`config.mk`:
```
export PLATFORM = asap7
export DESIGN_NAME = pipe_stage_reg
export DESIGN_NICKNAME = d
export VERILOG_FILES = /design/src/rtl/pipe_stage_reg.sv
export SDC_FILE = /design/constraint.sdc
export NUM_CORES = 1
export LEC_CHECK = 0
export ABC_AREA = 1
export BUFFER_PORTS_ARGS = -buffer_cell BUFx2_ASAP7_75t_R
export CAP_MARGIN = 20
export CORE_AREA = 2 2 19.5 14.5
export CORNER = WC
export DETAILED_ROUTE_END_ITERATION = 16
export DIE_AREA = 0 0 21.5 16.5
export PLACE_DENSITY = 0.81
export SLEW_MARGIN = 5
export SYNTH_ARGS = -nofsm -noshare
export SYNTH_HDL_FRONTEND = slang
export SYNTH_SLANG_ARGS = --single-unit
```
`constraint.sdc`:
```
# times in ps, capacitances in fF
create_clock -name clk -period 1192 [get_ports clk]
set_input_delay 357.6 -clock clk [delete_from_list [all_inputs] [get_ports clk]]
set_output_delay 357.6 -clock clk [all_outputs]
set_load 3 [all_outputs]
```
`src/rtl/pipe_stage_reg.sv`:
```
// Pipeline stage register with valid/ready handshake, flush and a saturating stall counter.
// Define PIPE_SKID_EN to add a one-entry skid buffer so in_ready becomes a pure register output.
module pipe_stage_reg #(
    parameter int             DW        = 134,
    parameter logic [DW-1:0]  RESET_VAL = '0,
    parameter int             CNT_W     = 16
) (
    input  logic             clk,
    input  logic             rst,
    input  logic             flush,
    input  logic             in_valid,
    output logic             in_ready,
    input  logic [DW-1:0]    in_data,
    output logic             out_valid,
    input  logic             out_ready,
    output logic [DW-1:0]    out_data,
    input  logic             stall_cnt_clr,
    output logic [CNT_W-1:0] stall_cnt
);

    function automatic logic [CNT_W-1:0] sat_inc(input logic [CNT_W-1:0] v);
        return (&v) ? v : v + 1'b1;
    endfunction

    logic [DW-1:0] main_data;

`ifdef PIPE_SKID_EN

    typedef enum logic [1:0] {EMPTY, ONE, TWO} state_t;

    state_t        state;
    logic [DW-1:0] skid_data;
    logic          out_valid_q;
    logic          in_ready_q;

    // TWO holds the older item in main_data and the newer one in skid_data
    always_ff @(posedge clk or posedge rst) begin
        if (rst) begin
            state       <= EMPTY;
            main_data   <= RESET_VAL;
            skid_data   <= RESET_VAL;
            out_valid_q <= 1'b0;
            in_ready_q  <= 1'b1;
        end else if (flush) begin
            state       <= EMPTY;
            out_valid_q <= 1'b0;
            in_ready_q  <= 1'b1;
        end else begin
            case (state)
                EMPTY: begin
                    if (in_valid) begin
                        main_data   <= in_data;
                        state       <= ONE;
                        out_valid_q <= 1'b1;
                    end
                end
                ONE: begin
                    if (in_valid && out_ready) begin
                        main_data <= in_data;
                    end else if (in_valid) begin
                        skid_data  <= in_data;
                        state      <= TWO;
                        in_ready_q <= 1'b0;
                    end else if (out_ready) begin
                        state       <= EMPTY;
                        out_valid_q <= 1'b0;
                    end
                end
                TWO: begin
                    if (out_ready) begin
                        main_data  <= skid_data;
                        state      <= ONE;
                        in_ready_q <= 1'b1;
                    end
                end
                default: begin
                    state       <= EMPTY;
                    out_valid_q <= 1'b0;
                    in_ready_q  <= 1'b1;
                end
            endcase
        end
    end

    assign in_ready  = in_ready_q;
    assign out_valid = out_valid_q;

`else

    typedef enum logic {EMPTY, FULL} state_t;

    state_t state;
    logic   accept;

    assign out_valid = (state == FULL);
    assign in_ready  = ~out_valid | out_ready;
    assign accept    = in_valid & in_ready;

    always_ff @(posedge clk or posedge rst) begin
        if (rst) begin
            state     <= EMPTY;
            main_data <= RESET_VAL;
        end else begin
            if (accept && !flush)
                main_data <= in_data;
            if (flush) begin
                state <= EMPTY;
            end else begin
                case (state)
                    EMPTY:   if (in_valid) state <= FULL;
                    FULL:    if (out_ready && !in_valid) state <= EMPTY;
                    default: state <= EMPTY;
                endcase
            end
        end
    end

`endif

    assign out_data = main_data;

    // Stall accounting: clear wins, flush cycles are never counted
    always_ff @(posedge clk or posedge rst) begin
        if (rst)
            stall_cnt <= '0;
        else if (stall_cnt_clr)
            stall_cnt <= '0;
        else if (out_valid && !out_ready && !flush)
            stall_cnt <= sat_inc(stall_cnt);
    end

endmodule

```
==> results.json, run 1 <==
{
  "status": "finished, final reports clean",
  "yosys_warnings": 1,
  "start_kind": "primary input",
  "skew_ps": 9.003,
  "holdWs_ps": 98.70,
  "synth_comb_area_leader": "simple AND/OR/NAND/NOR gates",
  "die_y_um": 16.50,
  "crit_arrival_ps": 456,
  "n_fill_cell": 1139,
  "dieArea_um2": 354.8,
  "whs_endpoint": "stall_cnt[2]",
  "reg2regPathDepth": 7,
  "fin_cells": 1266,
  "die_w_um": 21.50,
  "synthSimpleGateAreaFrac_pct": 18.55,
  "clock_path_buffers": 2,
  "yosysSeqAreaShare_pct": 54.48,
  "post-place-ws_ps": 378.5,
  "cts_resized": 0,
  "whs_path_depth": 1,
  "placed_cells": 1234,
  "setup-tns-final_ps": 0,
  "p_leak_nw": 1249,
  "synth_cell_types": 25,
  "portBuffers": 291,
  "fmax_mhz": 1229,
  "rows": 45,
  "r2r_end": "stall_cnt[4]",
  "min_from": "stall_cnt[2]",
  "synth_fa_ha_area_share_pct": 0,
  "path_max_fanout": 2,
  "hold_violations": 0,
  "core_area_um2": 211.9,
  "insertion_delay_ps": 126,
  "crit_required_ps": 834,
  "clk_pin_slew_ps": 25,
  "grt_setup_unrepaired": "false",
  "final_max_slew_viol_count": 0,
  "grt_max_degree": 92,
  "stdcell_area_um2": 137.4,
  "syn_to_final_growth_pct": 30.78,
  "worstSetupPathType": "primary input to output port",
  "vias_per_cell": 6.070,
  "insertedDiodeCount": 0,
  "synth_top_area_share_pct": 54.48,
  "post-route-period-util_pct": 68.24,
  "vias": 7684,
  "p_per_area_mw_per_mm2": 2383,
  "utilization_pct": 64.84,
  "setup_viol": 0,
  "syn_avg_cell_area_um2": 0.1443,
  "synth_compound_area_share_pct": 14.97,
  "endpoint_kind": "output port",
  "r2r_slack_ps": 674,
  "max-slew-margin-rel_pct": 25.91,
  "cts_setup_buffers": 0,
  "drt_first_pass_iters": 5,
  "syn_inst": 728,
  "hp-class": "flip-flop to flip-flop",
  "total_power_mw": 0.3275,
  "cts_tree": "done",
  "grt_pass1_wl_um": 3954,
  "hpwl_um": 2126,
  "fin_ws_ps": 378.6,
  "ant_nets": 0,
  "drv_cap": 0,
  "grt_use_total_pct": 8.935,
  "m2_length_um": 910,
  "grt_overflow": 0,
  "hold_buffers": 0,
  "synth.cell_area_um2": 105.1,
  "grt_pass1_vias": 7001,
  "routedWlPerCell_um": 2.092,
  "h-tree-depth": 4,
  "vdd_drop_max_uv": 913.2,
  "totalWireLength_um": 2649,
  "synth-xor-area-share_pct": 0.6106,
  "placed_cell_area_um2": 131.4,
  "cts.sinks": 151,
  "io-pin-count": 292,
  "synth_area_leader_cell": "DFFASRHQNx1",
  "drt-initial-drc-count": 182,
  "drive_gt1_share_pct": 30.44,
  "crit-reg2reg-launch": "stall_cnt[5]",
  "route.m4.wl_um": 462,
  "start_util_pct": 49.58,
  "fin_crit_ps": 813.4,
  "ys_seq_elements": 151,
  "synth.area.top_cells": "DFFASRHQNx1, NOR2x1, AO21x1, INVx1, NAND2x1",
  "clockRootBuffer": "BUFx4",
  "routed-wl-m3_um": 1051,
  "numCtsBuffers": 17,
  "worst_pin_slew_ps": 237.1,
  "routabilityCongestion": 0.5685,
  "post-route-drc-count": 0,
  "final_nets": 1303
}
==> logic make-up after synthesis <==
family / Yosys count
AO/OA/AOI/OAI: 169
XOR/XNOR: 4
buffers and inverters: 193
flip-flops: 151
other: 1
AND/OR/NAND/NOR: 210
==> synthesized netlist by cell type <==
master	count
INVx1	156
DFFASRHQNx1	151
NOR2x1	149
AO21x1	136
NAND2x1	32
BUFx3	18
AOI21x1	16
OAI21x1	16
BUFx12f	10
AND2x2	8
NAND3x1	8
NOR2x2	6
XOR2x2	4
BUFx6f	3
AND3x1	2
BUFx2	2
INVx2	2
NAND2x2	2
BUFx4f	1
INVx3	1
NOR3x1	1
OA21x2	1
OR2x2	1
OR3x1	1
TIEHIx1	1
==> power by group <==
group          switching [mW]  internal (mW)
clock                  0.0528         0.0552
sequential             0.0128          0.115
combinational          0.0507         0.0400
==> placed cells by master, fill, tap and decap left out, types with 2 or more instances in the layout <==
master	instances
DFFASRHQNx1	151
BUFx2	297
XOR2x2	4
INVx3	2
AND3x1	2
OAI21x1	16
AO21x1	136
AND2x2	8
INVx5	2
NAND2x2	2
AOI21x1	16
INVx6	2
NOR2x1	149
BUFx10	16
NOR2x2	6
CKINVDCx5p33	3
TIEHIx1	151
BUFx5	2
INVx1	155
NAND3x1	8
INVx8	3
INVx4	3
NAND2x1	32
INVx2	2
==> critical path, stage by stage <==
cell,delay [ps]
BUFx2,28
NOR2x2,20
INVx3,13
BUFx2,36
==> worst max-delay path by stage <==
stage / from / to / slack [ps] / cells past startpoint
detailed placement: out_ready / in_ready / 378 / 4
floorplan: rst / out_data[0] / 112 / 1
CTS: out_ready / in_ready / 378 / 4
global route: out_ready / in_ready / 375 / 4
global placement: out_ready / in_ready / 379 / 4
finish: out_ready / in_ready / 379 / 4
==> state kept, by name (all words and copies together) (netlist names) <==
register	count
out_valid	1
out_data	134
stall_cnt	16
==> metal layers <==
layer  track usage [%]  share of wire (%)  vias to the layer above
M7                   0                  0                        -
M6                   0                  0                        0
M5               4.223                8.4                        0
M4               5.982                 17                      173
M3               14.92                 40                      632
M2               19.50                 34                     3978
M1                   -                  -                     2901
==> cell type report <==
type | instances | area (um^2) | share of cell area [%]
sequential | 151 | 57.24 | 41.66
multi-input combinational | 383 | 35.87 | 26.10
timing repair buffer | 300 | 22.03 | 16.03
inverter | 159 | 7.057 | 5.136
tie | 151 | 6.605 | 4.807
clock buffer | 18 | 3.543 | 2.579
tap | 90 | 2.624 | 1.910
clock inverter | 14 | 2.435 | 1.772
(Power assumes the default switching activity.)
==> run 2, diff against run 1 <==
CORE_AREA = 2 2 20 14.9   (was 2 2 19.5 14.5)
DIE_AREA = 0 0 22 16.9   (was 0 0 21.5 16.5)
PLACE_DENSITY = 0.8   (was 0.81)
clock period = 740 ps   (was 1192 ps; I/O delays follow)
==> run 2 against run 1 <==
Wire length rose by 0.79%; global-route usage down 0.42 points; clock-buffer cell count is the same; critical path depth fell by 2; worst setup slack got worse by 210 ps; first-iteration DRC count rose by 26%; clock power rose by 60%; power is 60% higher; die area up 4.8%; register-to-register slack got worse by 450 ps; clock skew hardly changed; largest cell class unchanged.
==> results.json, run 2 (synthesis gave the netlist of run 1 again) <==
{
  "status": "finished, final reports clean",
  "vias": 7662,
  "placed_cell_area_um2": 131.9,
  "power_frac_clock_pct": 32.9,
  "start_kind": "flip-flop",
  "clockRootBuffer": "BUFx4",
  "grt_use_total_pct": 8.517,
  "routedWlPerCell_um": 2.101,
  "hp-class": "flip-flop to flip-flop",
  "vias_per_cell": 6.028,
  "hpwl_um": 2144,
  "fin_cells": 1271,
  "post-route-period-util_pct": 77.68,
  "clk_pin_slew_ps": 26,
  "p_int_mw": 0.3362,
  "ant_nets": 0,
  "fmax_mhz": 1740,
  "grt_pass1_wl_um": 3962,
  "post-route-drc-count": 0,
  "drt-initial-drc-count": 229,
  "grt_pass1_vias": 6974,
  "final_cell_mix": "BUFx2, INVx1, DFFASRHQNx1, TIEHIx1, NOR2x1",
  "core_area_um2": 227.5,
  "fin_ws_ps": 165.2,
  "die_y_um": 16.90,
  "combPwrFrac_pct": 28.0,
  "hold_violations": 0,
  "portBuffers": 291,
  "grt_overflow": 0,
  "drt_first_pass_iters": 6,
  "hold_buffers": 0,
  "grt_max_degree": 103,
  "max-slew-margin-rel_pct": 12.59,
  "vdd_drop_max_uv": 1841,
  "utilization_pct": 60.55,
  "worstSetupPathType": "flip-flop to output port",
  "holdWs_ps": 99.87,
  "crit_chain": "INVx1, BUFx2",
  "syn_to_final_growth_pct": 31.11,
  "p_leak_nw": 1258,
  "seq_power_share_pct": 39.1,
  "final_max_slew_viol_count": 0,
  "crit_arrival_ps": 353,
  "rows": 47,
  "largest_reg_flops": 134,
  "final_nets": 1304,
  "cts_setup_buffers": 0,
  "cts.sinks": 151,
  "p_sw_share_pct": 35.71,
  "p_per_area_mw_per_mm2": 3811,
  "routabilityCongestion": 0.5769,
  "post-place-ws_ps": 147.9,
  "endpoint_kind": "output port",
  "stdcell_area_um2": 137.8,
  "grt_setup_unrepaired": "false",
  "path_max_fanout": 4,
  "crit_required_ps": 518,
  "clock_path_buffers": 2,
  "cts_tree": "done",
  "total_power_mw": 0.5250,
  "worst_pin_slew_ps": 279.7,
  "start_util_pct": 46.18,
  "skew_ps": 9.000,
  "h-tree-depth": 4,
  "dieArea_um2": 371.8,
  "io-pin-count": 292,
  "insertedDiodeCount": 0,
  "cts_resized": 0,
  "die_w_um": 22,
  "final_common_cell": "BUFx2",
  "insertion_delay_ps": 124,
  "totalWireLength_um": 2670,
  "slowest_stage": "DFFASRHQNx1",
  "drv_cap": 0,
  "switchingPower_mw": 0.1875,
  "drive_gt1_share_pct": 30.50,
  "placed_cells": 1239,
  "setup_viol": 0,
  "numCtsBuffers": 17,
  "max_stage_delay_ps": 121,
  "n_fill_cell": 1206,
  "fin_crit_ps": 574.8,
  "setup-tns-final_ps": 0
}
-- run 2: area by class of cell --
type | count | area [um^2] | area share, %
Clock buffer | 18 | 3.441 | 2.498
Sequential cell | 151 | 57.24 | 41.55
Multi-Input combinational cell | 383 | 35.87 | 26.04
Tap cell | 94 | 2.741 | 1.990
Inverter | 159 | 7.086 | 5.144
Tie cell | 151 | 6.605 | 4.795
Clock inverter | 14 | 2.449 | 1.778
Timing Repair Buffer | 301 | 22.32 | 16.20
-- run 2: per-layer routing --
metal / routed length, um / part of all wire, % / vias up / global-route usage (%)
M3: 1065 / 40 / 593 / 14.19
M4: 430 / 16 / 190 / 5.291
M6: 0 / 0 / 0 / 0
M7: 0 / 0 / - / 0
M2: 911 / 34 / 3976 / 18.24
M5: 262 / 9.8 / 0 / 4.871
M1: - / - / 2903 / -
-- run 2: power by group through the flow --
stage	registers (mW)	clock network, mW	logic [mW]
floorplan	0.207	0	0.101
global placement	0.208	0	0.146
detailed placement	0.208	0	0.148
CTS	0.206	0.175	0.148
global route	0.207	0.181	0.155
finish	0.205	0.173	0.147
-- run 2: final timing paths --
path	from	endpoint	slack [ps]	cells after the start
setup / recovery	stall_cnt[13]	stall_cnt[13]	165	2
hold / removal	stall_cnt[2]	stall_cnt[2]	100	1
setup reg to reg	stall_cnt[9]	stall_cnt[4]	227	7
hold reg to reg	stall_cnt[2]	stall_cnt[2]	100	1
max in group asynchronous	rst	stall_cnt[3]	401	3
min in group asynchronous	rst	out_data[25]	152	2
-- run 2: worst max-delay path: cells and delay by family, from the launching register on --
family,cells,cell delay (ps)
buffers and inverters,2,107
DFF,1,121
==> run 3, diff against run 2 <==
clock period = 462 ps   (was 740 ps; I/O delays follow)
==> run 3 against run 2 <==
Clock power rose by 67%; cell count up 3.1%; critical endpoint is now in_ready; register-to-register slack worse by 210 ps; design area up 3.2%; hold slack lost 64 ps; core utilization grew 2.0 points; sequential cell count unchanged; critical path depth up 1; sequential power increased by 60%; via count grew 2.8%.
==> results.json, run 3 (synthesis gave the netlist of run 1 again) <==
{
  "start_kind": "flip-flop",
  "p_per_area_mw_per_mm2": 6033,
  "drv_cap": 0,
  "crit_arrival_ps": 310,
  "grt_pass1_vias": 7303,
  "fin_ws_ps": 13.61,
  "drt-initial-drc-count": 241,
  "totalWireLength_um": 2740,
  "max_stage_delay_ps": 110,
  "grtUsagem2_pct": 18.22,
  "routedWlPerCell_um": 2.092,
  "clockRootBuffer": "BUFx4",
  "r2r_slack_ps": 22,
  "grt_util_m4_pct": 5.447,
  "vdd_drop_max_uv": 2599,
  "holdWs_ps": 36.33,
  "hpwl_um": 2230,
  "grt_use_total_pct": 8.735,
  "clock_path_buffers": 2,
  "ant_nets": 0,
  "skew_ps": 9.346,
  "final_max_slew_viol_count": 0,
  "crit_chain": "NOR2x2, INVx3, BUFx6f",
  "start_util_pct": 46.18,
  "cts.sinks": 151,
  "fmax_mhz": 2230,
  "fin_cells": 1310,
  "post-place-ws_ps": 28.81,
  "clk_pin_slew_ps": 27,
  "p_leak_nw": 1354,
  "status": "finished, final reports clean",
  "dieArea_um2": 371.8,
  "core_area_um2": 227.5,
  "crit_required_ps": 323,
  "hp-class": "primary input to asynchronous set/reset pin",
  "numCtsBuffers": 17,
  "worstSetupPathType": "flip-flop to output port",
  "crit-reg2reg-launch": "stall_cnt[9]",
  "final_cell_mix": "BUFx2, DFFASRHQNx1, TIEHIx1",
  "drt_first_pass_iters": 4,
  "grt_setup_unrepaired": "false",
  "n_fill_cell": 1192,
  "vias_per_cell": 6.015,
  "worst_pin_slew_ps": 193.7,
  "drive_gt1_share_pct": 33.14,
  "slowest_stage": "DFFASRHQNx1",
  "rows": 47,
  "final_nets": 1343,
  "reg2regPathDepth": 8,
  "setup_viol": 0,
  "io-pin-count": 292,
  "utilization_pct": 62.50,
  "setup-tns-final_ps": 0,
  "grt_max_degree": 61,
  "vias": 7879,
  "insertion_delay_ps": 127,
  "r2r_end": "stall_cnt[11]",
  "max-slew-margin-rel_pct": 39.46,
  "endpoint_kind": "output port",
  "h-tree-depth": 4,
  "post-route-drc-count": 0,
  "fin_crit_ps": 448.4,
  "grt_use_m3_pct": 15.11,
  "grt_pass1_wl_um": 4078,
  "post-route-period-util_pct": 97.05,
  "portBuffers": 291,
  "placed_cells": 1258,
  "routabilityCongestion": 0.5778,
  "syn_to_final_growth_pct": 35.35,
  "cts_tree": "done",
  "grt_overflow": 0,
  "die_y_um": 16.90,
  "final_common_cell": "BUFx2",
  "die_w_um": 22,
  "hold_buffers": 0,
  "largest_reg_flops": 134,
  "path_max_fanout": 2,
  "top_usage_layer": "M2",
  "insertedDiodeCount": 0,
  "hold_violations": 0
}
==> run 3: cell count changes in the layout (fill, tap and decap cells not counted), moves of 2 or more <==
cell	change
INVx1	-5
INVx2	+5
BUFx3	+10
CKINVDCx8	+2
BUFx2	+18
BUFx5	+4
BUFx6f	+6
==> run 3: worst max-delay path, delay by kind of cell, from the launching register on <==
family        cells  cell delay (ps)
buf+inv           2               44
flops             1              110
simple gates      1               30
==> run 3: cell type report <==
class,count,area (um^2),share of cell area (%)
flip-flops and latches,151,57.24,40.25
multi-input cells,383,35.87,25.22
repair buffers,340,25.92,18.23
inverters,159,7.159,5.034
tie cells,151,6.605,4.645
clock buffers,18,3.543,2.492
clock inverters,14,3.120,2.194
well taps,94,2.741,1.928
==> run 3: metrics by stage <==
step                total power [mW]  area (um^2)
finish                        0.8578        142.2
global route                  0.8855        142.2
CTS                           0.8630        141.7
detailed placement            0.5738        133.9
global placement              0.5706        133.9
floorplan                     0.4918        111.7
==> run 3: how the worst max path moves through the flow <==
stage | startpoint | slack (ps) | cells after the start | to
after floorplan | out_ready | 75 | 7 | out_data[109]
after global placement | out_ready | 34 | 7 | out_data[58]
after detailed placement | out_ready | 29 | 7 | out_data[58]
after CTS | stall_cnt[8] | 0.03 | 2 | stall_cnt[8]
after global routing | out_valid | 0.3 | 3 | in_ready
final | out_valid | 14 | 3 | in_ready
==> run 3: per-layer routing <==
metal / vias to the layer above / wire length (um)
M7: - / 0
M6: 2 / 0
M5: 6 / 258
M4: 198 / 432
M3: 641 / 1113
M2: 4051 / 934
M1: 2981 / -
==> run 3: what timing repair did <==
item                       4_1_cts  5_1_grt
gates cloned                     0        0
setup buffers                   15        5
resized for setup                5        5
pin swaps                        0        1
setup endpoints to repair       15        6
==> run 3: power breakdown <==
part	total, mW	internal (mW)	leakage [nW]	switching, mW
registers	0.329	0.296	344	0.0327
logic	0.240	0.107	904	0.132
clock network	0.289	0.146	106	0.144
total	0.858	0.549	1350	0.308
